[src/rtl/load_store_unit.sv]
// ============================================================================
// Module   : load_store_unit
// Purpose  : RV32I data-memory access stage. It performs loads
//            (LB/LH/LW/LBU/LHU) and stores (SB/SH/SW) against a word-addressed
//            memory that has no byte enables. Sub-word stores are done as a
//            read-modify-write sequence. Load data is sign- or zero-extended.
// Ports    : clk, rst_n (async, active-low)
//            i_req_*  : request from EX (valid, we, funct3, byte addr, wdata)
//            o_req_ready : high only while IDLE
//            o_resp_* : one-cycle completion pulse, extended rdata, error flag
//            o_dmem_* / i_dmem_* : word address, read/write strobes, write
//                       word, read word, stall
// Revision : 1.0 - initial release
// ============================================================================
`default_nettype none

module load_store_unit #(
  parameter int DMEM_AW = 30
) (
  input  logic               clk,
  input  logic               rst_n,
  input  logic               i_req_valid,
  output logic               o_req_ready,
  input  logic               i_req_we,
  input  logic [2:0]         i_req_funct3,
  input  logic [31:0]        i_req_addr,
  input  logic [31:0]        i_req_wdata,
  output logic               o_resp_valid,
  output logic [31:0]        o_resp_rdata,
  output logic               o_resp_err,
  output logic [DMEM_AW-1:0] o_dmem_addr,
  output logic               o_dmem_ren,
  output logic               o_dmem_wen,
  output logic [31:0]        o_dmem_wdata,
  input  logic [31:0]        i_dmem_rdata,
  input  logic               i_dmem_stall
);

  typedef enum logic [2:0] {
    S_IDLE   = 3'd0,
    S_RD     = 3'd1,
    S_WR     = 3'd2,
    S_RMW_RD = 3'd3,
    S_RMW_WR = 3'd4
  } state_t;

  state_t      r_state;
  state_t      w_state_nxt;

  logic [31:0] r_addr;
  logic [2:0]  r_funct3;
  logic [31:0] r_dmem_wdata;   // SW data, or req data until the RMW merge
  logic        r_resp_valid;
  logic        r_resp_err;
  logic [31:0] r_resp_rdata;

  logic        w_accept;
  logic        w_illegal;
  logic        w_misalign;
  logic        w_bad;
  logic [31:0] w_byte_sh;
  logic [31:0] w_half_sh;
  logic [31:0] w_load;
  logic [31:0] w_merge;

  assign w_accept = i_req_valid && (r_state == S_IDLE);

  // Request legality is decoded from the live request inputs.
  always_comb begin
    w_illegal  = 1'b0;
    w_misalign = 1'b0;
    if (i_req_we) begin
      w_illegal = (i_req_funct3[2] == 1'b1) || (i_req_funct3[1:0] == 2'b11);
    end else begin
      w_illegal = (i_req_funct3 == 3'b011) || (i_req_funct3 == 3'b110) ||
                  (i_req_funct3 == 3'b111);
    end
    case (i_req_funct3[1:0])
      2'b01:   w_misalign = i_req_addr[0];
      2'b10:   w_misalign = (i_req_addr[1:0] != 2'b00);
      default: w_misalign = 1'b0;
    endcase
  end

  assign w_bad = w_illegal || w_misalign;

  // ---------------------------------------------------------------- FSM
  always_ff @(posedge clk or negedge rst_n) begin
    if (!rst_n) begin
      r_state <= S_IDLE;
    end else begin
      r_state <= w_state_nxt;
    end
  end

  always_comb begin
    w_state_nxt = r_state;
    case (r_state)
      S_IDLE: begin
        // Rejected requests never leave IDLE; they only raise an error pulse.
        if (w_accept && !w_bad) begin
          if (!i_req_we)                      w_state_nxt = S_RD;
          else if (i_req_funct3[1:0] == 2'b10) w_state_nxt = S_WR;
          else                                w_state_nxt = S_RMW_RD;
        end
      end
      S_RD:     if (!i_dmem_stall) w_state_nxt = S_IDLE;
      S_WR:     if (!i_dmem_stall) w_state_nxt = S_IDLE;
      S_RMW_RD: if (!i_dmem_stall) w_state_nxt = S_RMW_WR;
      S_RMW_WR: if (!i_dmem_stall) w_state_nxt = S_IDLE;
      default:  w_state_nxt = S_IDLE;
    endcase
  end

  // ---------------------------------------------------------- datapath
  assign w_byte_sh = i_dmem_rdata >> {r_addr[1:0], 3'b000};
  assign w_half_sh = i_dmem_rdata >> {r_addr[1], 4'b0000};

  always_comb begin
    w_load = i_dmem_rdata;
    case (r_funct3)
      3'b000:  w_load = {{24{w_byte_sh[7]}}, w_byte_sh[7:0]};
      3'b001:  w_load = {{16{w_half_sh[15]}}, w_half_sh[15:0]};
      3'b100:  w_load = {24'd0, w_byte_sh[7:0]};
      3'b101:  w_load = {16'd0, w_half_sh[15:0]};
      default: w_load = i_dmem_rdata;
    endcase
  end

  // During RMW_RD the write-data register still holds the raw store data,
  // so its low bits supply the byte/half being inserted.
  always_comb begin
    w_merge = i_dmem_rdata;
    if (r_funct3[1:0] == 2'b00) begin
      w_merge[{r_addr[1:0], 3'b000} +: 8] = r_dmem_wdata[7:0];
    end else begin
      w_merge[{r_addr[1], 4'b0000} +: 16] = r_dmem_wdata[15:0];
    end
  end

  always_ff @(posedge clk or negedge rst_n) begin
    if (!rst_n) begin
      r_addr       <= 32'd0;
      r_funct3     <= 3'd0;
      r_dmem_wdata <= 32'd0;
      r_resp_valid <= 1'b0;
      r_resp_err   <= 1'b0;
      r_resp_rdata <= 32'd0;
    end else begin
      r_resp_valid <= 1'b0;
      if (w_accept) begin
        r_addr       <= i_req_addr;
        r_funct3     <= i_req_funct3;
        r_dmem_wdata <= i_req_wdata;
        if (w_bad) begin
          r_resp_valid <= 1'b1;
          r_resp_err   <= 1'b1;
          r_resp_rdata <= 32'd0;
        end
      end
      case (r_state)
        S_RD: begin
          if (!i_dmem_stall) begin
            r_resp_valid <= 1'b1;
            r_resp_err   <= 1'b0;
            r_resp_rdata <= w_load;
          end
        end
        S_WR, S_RMW_WR: begin
          if (!i_dmem_stall) begin
            r_resp_valid <= 1'b1;
            r_resp_err   <= 1'b0;
            r_resp_rdata <= 32'd0;
          end
        end
        S_RMW_RD: begin
          if (!i_dmem_stall) begin
            r_dmem_wdata <= w_merge;
          end
        end
        default: ;
      endcase
    end
  end

  assign o_req_ready  = (r_state == S_IDLE);
  assign o_dmem_ren   = (r_state == S_RD) || (r_state == S_RMW_RD);
  assign o_dmem_wen   = (r_state == S_WR) || (r_state == S_RMW_WR);
  assign o_dmem_addr  = r_addr[DMEM_AW+1:2];
  assign o_dmem_wdata = r_dmem_wdata;
  assign o_resp_valid = r_resp_valid;
  assign o_resp_err   = r_resp_err;
  assign o_resp_rdata = r_resp_rdata;

endmodule

`default_nettype wire

[config.mk]
export PLATFORM = asap7
export DESIGN_NAME = load_store_unit
export DESIGN_NICKNAME = d
export VERILOG_FILES = /design/src/rtl/load_store_unit.sv
export SDC_FILE = /design/constraint.sdc
export NUM_CORES = 1
export LEC_CHECK = 0
export BUFFER_PORTS_ARGS = -buffer_cell BUFx2_ASAP7_75t_R
export CORE_MARGIN = 1
export CORE_UTILIZATION = 41
export CORNER = BC
export CTS_CLUSTER_SIZE = 10
export DETAILED_ROUTE_END_ITERATION = 7
export PLACE_DENSITY = 0.71
export SETUP_SLACK_MARGIN = 5.0
export SYNTH_ARGS = -nofsm -noshare
export SYNTH_HDL_FRONTEND = slang
export SYNTH_SLANG_ARGS = --single-unit
[constraint.sdc]
# times in ps, capacitances in fF
create_clock -name clk -period 255 [get_ports clk]
set_clock_uncertainty 20 [all_clocks]
set_input_delay 38.25 -clock clk [delete_from_list [all_inputs] [get_ports clk]]
set_output_delay 38.25 -clock clk [all_outputs]
set_load 1 [all_outputs]
-- After elaboration in Yosys (flattened, before gate mapping)
Cells that the tools add are included.
Widths: inputs -> output; s select.
- div/mod/pow operators: 0
- shift operators: 6
- muxes and demuxes: 28
- equal/unequal tests: 16
- bitwise gates (word level): 0
- add/subtract/negate cells: 2
- magnitude comparators: 0
- reduce and logical (&&, ||, !) cells: 16
- $mul: 0
- operator list (operator ; count):
    $mux 32 ; 8
    $pmux 32 s4 ; 1
    $bwmux 32 ; 2
    $pmux 32 s2 ; 1
    $shift 16x7->32 const A ; 1
    $shift 8x7->32 const A ; 1
    $shiftx 16x7->32 ; 1
    $shiftx 8x7->32 ; 1
    $shr 32x5->16 ; 1
    $shr 32x5->8 ; 1
    $eq 3x3->1 const B ; 5
    $neg 5->7 ; 2
    $mux 1 ; 10
    $eq 3x2->1 const B ; 3
    $mux 3 ; 3
    $pmux 3 s3 ; 1
    $eq 3x1->1 const B ; 2
    $logic_not 3->1 ; 2
    $logic_or 1x1->1 ; 6
    $eq 2x2->1 const B ; 2
    $ne 2x2->1 const B ; 2
    $reduce_and 3->1 ; 1
    $reduce_or 3->1 ; 1
    $eq 2x1->1 const B ; 1
    8 further kinds ; 9
- memory bits (read-only): 0
- bits in writable memories: 0
- bits in registers: 104
- memories kept: 0
- output and inout bits: 99
- latch bits: 0
- logic and storage cells: 75
- input bits: 104

-- Logic depth before layout (Yosys ltp)
Gate-level depths: netlist of the first run.
- depth after elaboration: 9
- mapped depth: 8
- gate-level depth less buffers: 6

-- Worst setup path before layout of the first run
Ideal clock, no wire load.
- path kind: reg-to-reg
- start point: reg r_funct3[0]
- end point: reg r_resp_rdata[16] (netlist: o_resp_rdata[16])
- stages on the path, launching flop included: 9
- setup slack: 33.5 ps
- arrival time: 186.7 ps
- period minus slack after synthesis: 221.5 ps
- setup time: 14.8 ps
- path buffers: 3
- data required time: 220.2 ps
- path through: DFFASRHQNx1 -> BUFx6f -> AND2x4 -> OA211x2 -> OR4x1 -> BUFx6f -> BUFx12f -> OAI21x1 -> AO32x2
- word-level cells in the longest chain between the ends: 4
- elaborated cells between the ends (all ways): 7
- classes of those cells: eq/ne (3); mux (3); reduce/logical (1)
- RTL lines (item ; line ; source):
    start, declared ; 51 ; logic [2:0] r_funct3;
    start signal, assigned ; 153 ; r_funct3 <= i_req_funct3;
    $eq 3x3->1 (tied with other cells) ; 121 ; case (r_funct3)
    $pmux 32 s4 (*) ; 121 ;
    $mux 32 (*) ; 163 ; if (!i_dmem_stall) begin
    $pmux 32 s2 (*) ; 161 ; case (r_state)
    end signal, assigned ; 166 ; r_resp_rdata <= w_load;
    end, declared ; 55 ; logic [31:0] r_resp_rdata;
Mark *: on every way between the ends. The rest lies on a longest branch, timed or not.
A chain may end at the register's enable or synchronous reset.

-- Final worst setup path of the first run
- start point: reg r_funct3[0]
- end point: reg r_dmem_wdata[0] (netlist: o_dmem_wdata[0])
- word-level cells in the longest chain between the ends: 4
- RTL lines (item ; line ; source):
    $logic_not 2->1 ; 134 ; if (r_funct3[1:0] == 2'b00) begin
    $mux 32 ; 134 ;
    $mux 32 ; 177 ; if (!i_dmem_stall) begin
    $mux 32 ; 161 ;
    end signal, assigned ; 154 ; r_dmem_wdata <= i_req_wdata;
    end signal, assigned ; 178 ; r_dmem_wdata <= w_merge;
    end, declared ; 52 ; logic [31:0] r_dmem_wdata;
Every way passes these cells.

==> impl_metrics.csv, run 1 <==
group,metric,value,unit
outcome,status,"finished clean",
drt,wl_m3,1250,um
clocking,cts_tree,"done",
cells_and_area,fin_nets,1160,
cells_and_area,drive_gt1_share,46.2,%
placed_design,dp_worst_setup_slack,11.0,ps
pwr,seq_power_share,30.7,%
timing,setup_viol,0,
critical_path,arrival,271,ps
worst_hold_path,hold_path_class,"input pin to flip-flop",
logic_synthesis,yosys_warnings,1,
grt,grt_pass1_vias,7350,
die,die_h,16.5,um
worst_hold_path,hp-start,"i_req_wdata[18]",
die,dieArea,274,um2
drt,drc_errors,0,
die,core_area,207,um2
critical_path,crit_path_end_kind,"flip-flop",
cells_and_area,stdcell_area,118,um2
critical_path,crit_start,"r_funct3[0]$_DFFE_PN0P_",
drt,drt_iter0_markers,243,
timing,rsz0062_at_grt,"no",
pwr,switching_share,40.6,%
drt,via_per_inst,6.80,
logic_synthesis,synth_cell_type_count,33,
pwr,pwr-share-clk,10.6,%
placed_design,gp_congestion,0.590,
drt,num_vias,7934,
cells_and_area,syn_to_final_growth,36.3,%
pwr,p_int,2.16,mW
clocking,numCtsBuffers,9,
logic_synthesis,ys_ff_latch,104,
clocking,htree_levels,3,
clocking,cts_sinks,104,
clocking,clockBufferDepth,2,
cells_and_area,diodes,0,
placed_design,dpl-instance-area,105,um2
grt,grt_usage,11.0,%
pwr,p_switching,1.48,mW
timing,layout_worst_path_cycle_share,95.4,%
grt,gr-total-overflow,0,
clocking,cts.clk_slew.worst_paths,24,ps
critical_path,cp.required,283,ps
logic_synthesis,ys_seq_area_share,45.4,%
drt,antenna_left,0,
timing,drv_slew,0,
timing,slew_headroom,68.5,%
drt,wl_per_cell,2.17,um
cells_and_area,fill_cells,1127,
logic_synthesis,syn_area,86.8,um2
drt,wl_m4,320,um
clocking,root_buffer,"BUFx4",
flow_run,max_cap_viol_count,0,
placed_design,hpwlAfterDp,1860,um
critical_path,r2r_start,"r_funct3[0]$_DFFE_PN0P_",
die,die_w,16.5,um
logic_synthesis,syn-instance-count,649,
pwr,p_total,3.64,mW
timing,post-route-min-period,243,ps
timing,hold_viol_final,0,
pwr,pwr-share-comb,58.6,%
placed_design,io_buffers,202,
timing,fmax,4110,MHz
placed_design,numPlacedInstances,1011,
critical_path,worst-path-max-fanout,10,
timing,timing.final.ws_setup,11.8,ps
drt,wl_m2,832,um
clocking,clk-insertion-delay-late,51,ps
pwr,peakVddDrop,0.00809,V
critical_path,reg2reg_setup_slack,12,ps
cells_and_area,multi_input_area,35.9,um2
die,initial_core_util,41.9,%
drt,dr.pass1.iters,4,
pwr,cellLeakagePower,56.3,nW
critical_path,crit_path_start_kind,"flip-flop",
timing,worstMarginPinSlew,101,ps
timing,setup_tns,0,ps
die,pin_count,203,
cells_and_area,sequential_cell_area,39.4,um2
grt,grt_max_degree,42,
cells_and_area,stdcell_count,1167,
critical_path,path_class,"flip-flop to flip-flop",
drt,routed_wl,2540,um
logic_synthesis,syn_avg_cell_area,0.134,um2
die,num_rows,53,
grt,grt_pass1_wl,3860,um
pwr,p_per_area,30800,nW/um2
## through the flow
step                      hold slack, ps  utilization, %
after floorplan                     1.35               -
after global placement              18.8            50.9
after detailed placement            18.4            50.9
after CTS                         0.0183            56.8
after global routing               0.471            57.1
final                               2.77            57.1
## power by group through the flow
stage / logic, mW / clock network, mW / registers (mW)
2_1_floorplan: 1.69 / 0 / 1.10
3_3_place_gp: 2.03 / 0 / 1.14
3_5_place_dp: 2.04 / 0 / 1.14
4_1_cts: 2.11 / 0.390 / 1.12
5_1_grt: 2.23 / 0.405 / 1.13
6_report: 2.14 / 0.388 / 1.12
## state kept, by name, summed over array words and instances, names as in the netlist
name and count:
r_funct3 3, o_resp_valid 1, r_state 3, o_resp_err 1
r_addr 32, o_dmem_wdata 32, o_resp_rdata 32
## cell usage after synthesis
cell type	instances	share of area (%)
AND2x2	51	5.1
AND2x4	2	0.34
AND3x1	11	1.1
AND4x1	8	0.94
AND5x1	1	0.13
AO21x1	78	7.9
AO221x1	23	3.9
AO22x1	2	0.30
AO32x1	35	4.7
AO32x2	10	1.5
AOI21x1	5	0.67
AOI22x1	11	1.8
BUFx12f	1	0.30
BUFx2	61	5.1
BUFx3	7	0.71
BUFx4f	2	0.27
BUFx6f	3	0.50
DFFASRHQNx1	104	45
INVx1	127	6.4
INVx2	1	0.067
MAJx2	1	0.15
NAND2x1	13	1.3
NAND2x2	1	0.17
NOR2x1	13	1.3
NOR3x1	1	0.18
OA211x2	12	1.6
OA21x2	23	2.7
OAI21x1	19	2.6
OAI22x1	4	0.67
OR3x1	14	1.4
OR4x1	2	0.24
TIEHIx1	1	0.050
XOR2x2	2	0.37
## path summary, 6_finish.rpt
kind / to / depth (start not counted)
max: o_dmem_wdata[0]$_DFFE_PN0P_ / 6
min: o_dmem_wdata[18]$_DFF_PN0_ / 4
max reg2reg: o_dmem_wdata[0]$_DFFE_PN0P_ / 6
min reg2reg: o_resp_rdata[15]$_DFF_PN0_ / 1
max in group asynchronous: o_dmem_wdata[15]$_DFFE_PN0P_ / 4
min in group asynchronous: o_dmem_wdata[5]$_DFFE_PN0P_ / 4
## cell families after synthesis
logic type	count (synthesis)	share of synthesized area, %
AO/OA/AOI/OAI	222	28.3
buffers and inverters	202	13.4
AND/OR/NAND/NOR	117	12.3
flip-flops	104	45.4
XOR/XNOR	2	0.370
adder cells (fa/ha/maj)	1	0.151
other	1	0.0504
## repair_timing
item | CTS | global route
endpoints found under the setup margin | 1 | 28
endpoints found under the hold margin | 100 | 3
setup buffers | 0 | 2
gates cloned | 0 | 0
hold buffers | 136 | 2
resized for setup | 1 | 3
## cells in the final DEF (no fill, tap or decap), drive strengths merged
cell,count
DFFASRHQN,104
AO32,45
OR3,14
AND3,11
AND2,53
INV,131
MAJ,1
AND5,1
NAND2,14
BUF,378
OR4,2
AND4,8
CKINVDC,2
OAI21,19
AOI22,11
AO21,78
NOR2,13
AOI21,5
XOR2,2
OA211,12
NOR3,1
OA21,23
AO221,23
OAI22,4
AO22,2
TIEHI,104
## critical path, cell delays in order (launching register included)
cell and delay [ps]:
DFFASRHQNx1 66, AND2x4 31, AND2x2 31, OA21x2 34, AO32x1 26, BUFx2 14
AO21x1 15
## routing by layer
| metal | vias up | track usage, % | share of wire, % |
|---|---|---|---|
| M7 | - | 0 | 0 |
| M6 | 0 | 0 | 0 |
| M5 | 2 | 4.02 | 5.4 |
| M4 | 141 | 3.33 | 13 |
| M3 | 692 | 22.3 | 49 |
| M2 | 4205 | 24.4 | 33 |
| M1 | 2894 | - | - |
## layout make-up
cell class              count  share of cell area (%)
clock buffers              11                    1.17
clock inverters             5                   0.814
inverters                 128                    4.75
multi-input cells         342                    30.3
flip-flops and latches    104                    33.3
well taps                 106                    2.61
tie cells                 104                    3.85
repair buffers            367                    23.2
No activity file was read; power rests on OpenSTA's default activity.
==> run 2: changes to the inputs <==
--- a/config.mk
+++ b/config.mk
@@ -7,11 +7,11 @@
 export LEC_CHECK = 0
 export BUFFER_PORTS_ARGS = -buffer_cell BUFx2_ASAP7_75t_R
 export CORE_MARGIN = 1
-export CORE_UTILIZATION = 41
+export CORE_UTILIZATION = 53
 export CORNER = BC
 export CTS_CLUSTER_SIZE = 10
 export DETAILED_ROUTE_END_ITERATION = 7
-export PLACE_DENSITY = 0.71
+export PLACE_DENSITY = 0.86
 export SETUP_SLACK_MARGIN = 5.0
 export SYNTH_ARGS = -nofsm -noshare
 export SYNTH_HDL_FRONTEND = slang
==> run 2 against run 1 <==
  * First-iteration DRC count increased by 42%
  * Total power decreased by 1.7%
  * Largest cell class unchanged
  * Via count decreased by 0.49%
  * Largest power group unchanged
  * Critical path depth decreased by 3
  * Register-to-register slack about the same
  * Sequential power about the same
  * Clock power decreased by 14%
==> impl_metrics.csv, run 2 (synthesized netlist as in run 1, its figures left out) <==
group,metric,value,unit
outcome,status,"finished clean",
worst_hold_path,hold_path_class,"input pin to flip-flop",
clocking,clockBufferDepth,2,
placed_design,hpwlAfterDp,1770,um
flow_run,max_cap_viol_count,0,
cells_and_area,final_core_util,71.2,%
critical_path,crit_slowest_cell,"DFFASRHQNx1",
clocking,numCtsBuffers,9,
timing,hold_viol_final,0,
critical_path,slowest_delay,52,ps
clocking,cts_tree,"done",
timing,slew_headroom,50.2,%
timing,setup_viol,0,
placed_design,io_buffers,202,
grt,grt_max_degree,44,
timing,fmax,4060,MHz
placed_design,gp_congestion,0.628,
grt,grt_pass1_vias,7201,
critical_path,cp.required,197,ps
critical_path,worst-path-max-fanout,31,
timing,rsz0062_at_grt,"yes",
cells_and_area,mostFrequentLayoutCells,"BUFx2, INVx1, DFFASRHQNx1, TIEHIx1, AO21x1",
pwr,p_per_area,31100,nW/um2
timing,worstMarginPinSlew,159,ps
critical_path,cp_cell_sequence,"BUFx6f > AND3x2 > BUFx2",
critical_path,reg2reg_setup_slack,13,ps
critical_path,cp_top_family,"flip-flops",
drt,dr.pass1.iters,4,
drt,routed_wl,2430,um
critical_path,crit_path_start_kind,"flip-flop",
critical_path,arrival,188,ps
critical_path,r2r-end,"o_dmem_wdata[15]$_DFFE_PN0P_",
timing,setup_tns,0,ps
placed_design,dpl-instance-area,105,um2
pwr,peakVddDrop,0.00810,V
cells_and_area,diodes,0,
grt,gr-total-overflow,0,
cells_and_area,stdcell_area,115,um2
die,die_w,14.8,um
drt,drt_iter0_markers,344,
critical_path,worstSetupPathDepth,3,
critical_path,cp_num_buf_inv,2,
drt,via_per_inst,7.02,
timing,post-route-min-period,246,ps
cells_and_area,drive_gt1_share,44.5,%
timing,drv_slew,0,
clocking,htree_levels,3,
clocking,root_buffer,"BUFx4",
critical_path,r2r_start,"r_state[2]$_DFFE_PN0P_",
die,initial_core_util,53.6,%
critical_path,r2r_cells,4,
cells_and_area,syn_to_final_growth,32.7,%
cells_and_area,fin_nets,1130,
die,dieArea,219,um2
drt,drc_errors,0,
die,num_rows,47,
die,pin_count,203,
die,die_h,14.8,um
cells_and_area,final_common_cell,"BUFx2",
critical_path,cp-endpoint,"o_req_ready",
clocking,clk-insertion-delay-late,49,ps
drt,num_vias,7895,
grt,grt_usage,13.3,%
pwr,cellLeakagePower,54.5,nW
clocking,cts_sinks,104,
drt,antenna_left,0,
die,core_area,162,um2
critical_path,path_class,"flip-flop to primary output",
grt,grt_pass1_wl,3620,um
critical_path,crit_path_end_kind,"primary output",
critical_path,crit_start,"r_state[1]$_DFFE_PN0P_",
clocking,cts.clk_slew.worst_paths,23,ps
drt,wl_per_cell,2.16,um
timing,layout_worst_path_cycle_share,96.5,%
[run 2: changes by cell type in the layout (fill, tap and decap cells not counted)]
| cell | delta |
|---|---|
| CKINVDCx5p33 | -1 |
| BUFx12 | -1 |
| CKINVDCx6p67 | -1 |
| NOR2x2 | -1 |
| BUFx2 | -27 |
| NOR2x1 | +1 |
| BUFx3 | -4 |
| BUFx6f | +3 |
[run 2: area by class of cell]
cell class	instances	area, um2
Tap cell	94	2.74
Clock buffer	12	1.30
Tie cell	104	4.55
Timing Repair Buffer	337	25.4
Clock inverter	3	0.292
Inverter	128	5.61
Multi-Input combinational cell	342	35.8
Fill cell	739	46.6
Sequential cell	104	39.4
[run 2: how the worst min path moves through the flow]
stage | from | endpoint | slack [ps] | depth (start not counted)
4_1_cts | i_req_addr[6] | r_addr[6]$_DFFE_PN0P_ | 0.5 | 4
2_1_floorplan | rst_n | o_dmem_wdata[0]$_DFFE_PN0P_ | 1 | 0
5_1_grt | i_req_addr[12] | r_addr[12]$_DFFE_PN0P_ | -0.8 | 4
3_5_place_dp | o_resp_rdata[15]$_DFF_PN0_ | o_resp_rdata[15]$_DFF_PN0_ | 19 | 1
3_3_place_gp | o_resp_rdata[15]$_DFF_PN0_ | o_resp_rdata[15]$_DFF_PN0_ | 19 | 1
6_report | i_req_addr[12] | r_addr[12]$_DFFE_PN0P_ | 2 | 4
[run 2: worst min-delay path, cell delays in order]
cell,delay [ps]
BUFx2,10
BUFx2,12
AND2x2,14
AO21x1,12
[run 2: what timing repair did]
item                       4_1_cts  5_1_grt
hold endpoints to repair       101        9
resized for setup                1        2
setup buffers                    0        3
setup endpoints to repair        1       18
hold buffers                   100        9
[run 2: power by group]
group	total [mW]	internal, mW	switching (mW)	leakage [nW]
logic	2.13	1.02	1.10	41.6
registers	1.12	0.976	0.145	11.7
clock network	0.334	0.130	0.204	1.23
[run 2: through the flow]
stage                     setup slack, ps  std cells  hold WS [ps]  power [mW]
after detailed placement             10.0        997          18.9        3.16
after global routing                 4.26       1124        -0.824        3.70
final                                8.99       1124          1.96        3.58
after global placement               12.5        997          18.8        3.14
after floorplan                      33.5        752          1.35        2.79
after CTS                            7.23       1112         0.527        3.53
[run 2: layer usage]
metal  global-route usage [%]  vias to the layer above  wire length [um]
M3                       27.4                      884              1190
M4                       4.69                      153               414
M6                          0                        0                 0
M2                       28.2                     4025               683
M7                          0                        -                 0
M5                       4.82                        0               144
M1                          -                     2833                 -
==> run 3: changes to the inputs <==
--- a/config.mk
+++ b/config.mk
@@ -5,13 +5,13 @@
 export SDC_FILE = /design/constraint.sdc
 export NUM_CORES = 1
 export LEC_CHECK = 0
-export BUFFER_PORTS_ARGS = -buffer_cell BUFx2_ASAP7_75t_R
 export CORE_MARGIN = 1
-export CORE_UTILIZATION = 53
+export CORE_UTILIZATION = 55
 export CORNER = BC
 export CTS_CLUSTER_SIZE = 10
 export DETAILED_ROUTE_END_ITERATION = 7
-export PLACE_DENSITY = 0.86
+export DONT_BUFFER_PORTS = 1
+export PLACE_DENSITY = 0.77
 export SETUP_SLACK_MARGIN = 5.0
 export SYNTH_ARGS = -nofsm -noshare
 export SYNTH_HDL_FRONTEND = slang
==> run 3 against run 2 <==
  * Sequential cell count unchanged
  * Via count increased by 0.10%
  * Sequential power about the same
  * Fmax increased by 0.86%
  * Non-clock buffer count decreased by 51
  * Worst setup slack improved by 2.1 ps
  * Total power increased by 0.40%
  * Critical path depth increased by 4
  * Clock power increased by 7.2%
  * Final cell count decreased by 4.6%
  * Count of clock-buffer cells in the layout decreased by 2
  * Critical path type is now flip-flop to flip-flop
  * Largest cell class unchanged
==> impl_metrics.csv, run 3 (synthesized netlist as in run 1, its figures left out) <==
group,metric,value,unit
grt,grt_max_degree,73,
cells_and_area,final_common_cell,"BUFx2",
critical_path,worst-path-max-fanout,15,
die,die_h,14.6,um
critical_path,crit_path_end_kind,"flip-flop",
drt,num_vias,7903,
placed_design,numPlacedInstances,791,
grt,grt_usage,13.6,%
critical_path,slowest_delay,57,ps
drt,wl_m3,1280,um
grt,grt_pass1_vias,6630,
placed_design,io_buffers,0,
timing,fmax,4100,MHz
critical_path,crit_path_start_kind,"flip-flop",
die,pin_count,203,
cells_and_area,fin_nets,1079,
critical_path,r2r_cells,7,
timing,post-route-min-period,244,ps
cells_and_area,syn_to_final_growth,28.8,%
timing,worstMarginPinSlew,270,ps
timing,setup_viol,0,
critical_path,r2r-end,"o_resp_rdata[0]$_DFF_PN0_",
timing,rsz0062_at_grt,"no",
die,dieArea,212,um2
drt,wl_m2,701,um
clocking,root_buffer,"BUFx4",
clocking,clockBufferDepth,2,
clocking,cts.clk_slew.worst_paths,25,ps
critical_path,cp.required,282,ps
critical_path,arrival,271,ps
cells_and_area,stdcell_area,112,um2
flow_run,max_cap_viol_count,0,
worst_hold_path,hold_path_class,"input pin to asynchronous set/reset pin",
cells_and_area,mostFrequentLayoutCells,"BUFx2, INVx1, DFFASRHQNx1, TIEHIx1, AO21x1",
timing,drv_slew,0,
drt,wl_m4,423,um
clocking,cts_tree,"done",
placed_design,dpl-instance-area,90.0,um2
cells_and_area,drive_gt1_share,41.5,%
drt,drt_iter0_markers,282,
pwr,p_per_area,32200,nW/um2
drt,antenna_left,0,
drt,wl_per_cell,2.42,um
grt,grt_pass1_wl,3550,um
critical_path,cp_cell_sequence,"BUFx3 > INVx1 > OA211x2 > OA21x2 > AO221x1 > BUFx2 > AO32x1",
drt,maxUsedRoutingLayer,"M5",
cells_and_area,stdcell_count,1072,
timing,setup_tns,0,ps
timing,slew_headroom,15.6,%
drt,drc_errors,0,
drt,routed_wl,2600,um
critical_path,cp_top_family,"compound AO/OA/AOI/OAI gates",
critical_path,r2r_start,"r_funct3[0]$_DFFE_PN0P_",
clocking,htree_levels,3,
timing,layout_worst_path_cycle_share,95.6,%
clocking,numCtsBuffers,9,
drt,dr.pass1.iters,4,
critical_path,crit_slowest_cell,"DFFASRHQNx1",
outcome,status,"finished clean",
die,num_rows,46,
drt,via_per_inst,7.37,
placed_design,gp_congestion,0.618,
die,initial_core_util,55.8,%
timing,hold_viol_final,0,
critical_path,cp_num_buf_inv,3,
die,core_area,156,um2
pwr,peakVddDrop,0.00811,V
pwr,cellLeakagePower,52.9,nW
placed_design,hpwlAfterDp,1700,um
clocking,clk-insertion-delay-late,51,ps
critical_path,reg2reg_setup_slack,11,ps
cells_and_area,diodes,0,
die,die_w,14.6,um
critical_path,path_class,"flip-flop to flip-flop",
clocking,cts_sinks,104,
grt,gr-total-overflow,0,
## run 3: layout make-up
type	count	area, um2
fill	694	43.9
tie	104	4.55
timing repair buffer	286	21.5
multi-input combinational	342	35.8
clock inverter	6	1.02
clock buffer	10	1.09
inverter	128	5.63
tap	92	2.68
sequential	104	39.4
## run 3: timing repair
| action | 4_1_cts | 5_1_grt |
|---|---|---|
| endpoints found under the setup margin | 0 | 6 |
| hold buffers | 162 | 102 |
| setup buffers | 0 | 1 |
| hold endpoints to repair | 207 | 71 |
## run 3: worst max path at each step
| stage | startpoint | end | slack [ps] | cells past startpoint |
|---|---|---|---|---|
| after floorplan | r_funct3[0]$_DFFE_PN0P_ | o_resp_rdata[16]$_DFF_PN0_ | 33 | 8 |
| after global placement | r_addr[1]$_DFFE_PN0P_ | o_dmem_wdata[15]$_DFFE_PN0P_ | 25 | 5 |
| after detailed placement | r_addr[1]$_DFFE_PN0P_ | o_dmem_wdata[15]$_DFFE_PN0P_ | 19 | 5 |
| after CTS | r_addr[1]$_DFFE_PN0P_ | o_dmem_wdata[11]$_DFFE_PN0P_ | 7 | 6 |
| after global routing | r_state[0]$_DFFE_PN0P_ | o_dmem_wdata[7]$_DFFE_PN0P_ | 6 | 8 |
| final | r_funct3[0]$_DFFE_PN0P_ | o_resp_rdata[0]$_DFF_PN0_ | 11 | 7 |
## run 3: stage by stage
step / util [%] / power [mW] / hold WS [ps] / setup WS [ps]
6_report: 71.8 / 3.60 / 0.900 / 11.1
5_1_grt: 71.8 / 3.70 / -0.388 / 6.14
4_1_cts: 66.9 / 3.43 / -20.2 / 6.64
3_5_place_dp: 57.9 / 2.85 / 9.20 / 19.1
3_3_place_gp: 57.9 / 2.82 / 9.21 / 25.5
2_1_floorplan: - / 2.79 / 1.35 / 33.5
## run 3: tightest hold or removal path, stage by stage
cell	delay, ps
BUFx2	10
BUFx2	11
BUFx2	12
BUFx8	21
## run 3: metal layers
layer | vias to the layer above | GRT usage [%]
M6 | 0 | 0
M4 | 188 | 6.03
M1 | 2732 | -
M2 | 4081 | 26.9
M5 | 0 | 6.64
M7 | - | 0
M3 | 902 | 27.2
## run 3: where the power goes
group	switching, mW	leakage [nW]	internal [mW]
Combinational	1.12	39.8	0.998
Sequential	0.141	11.7	0.977
Clock	0.235	1.32	0.123
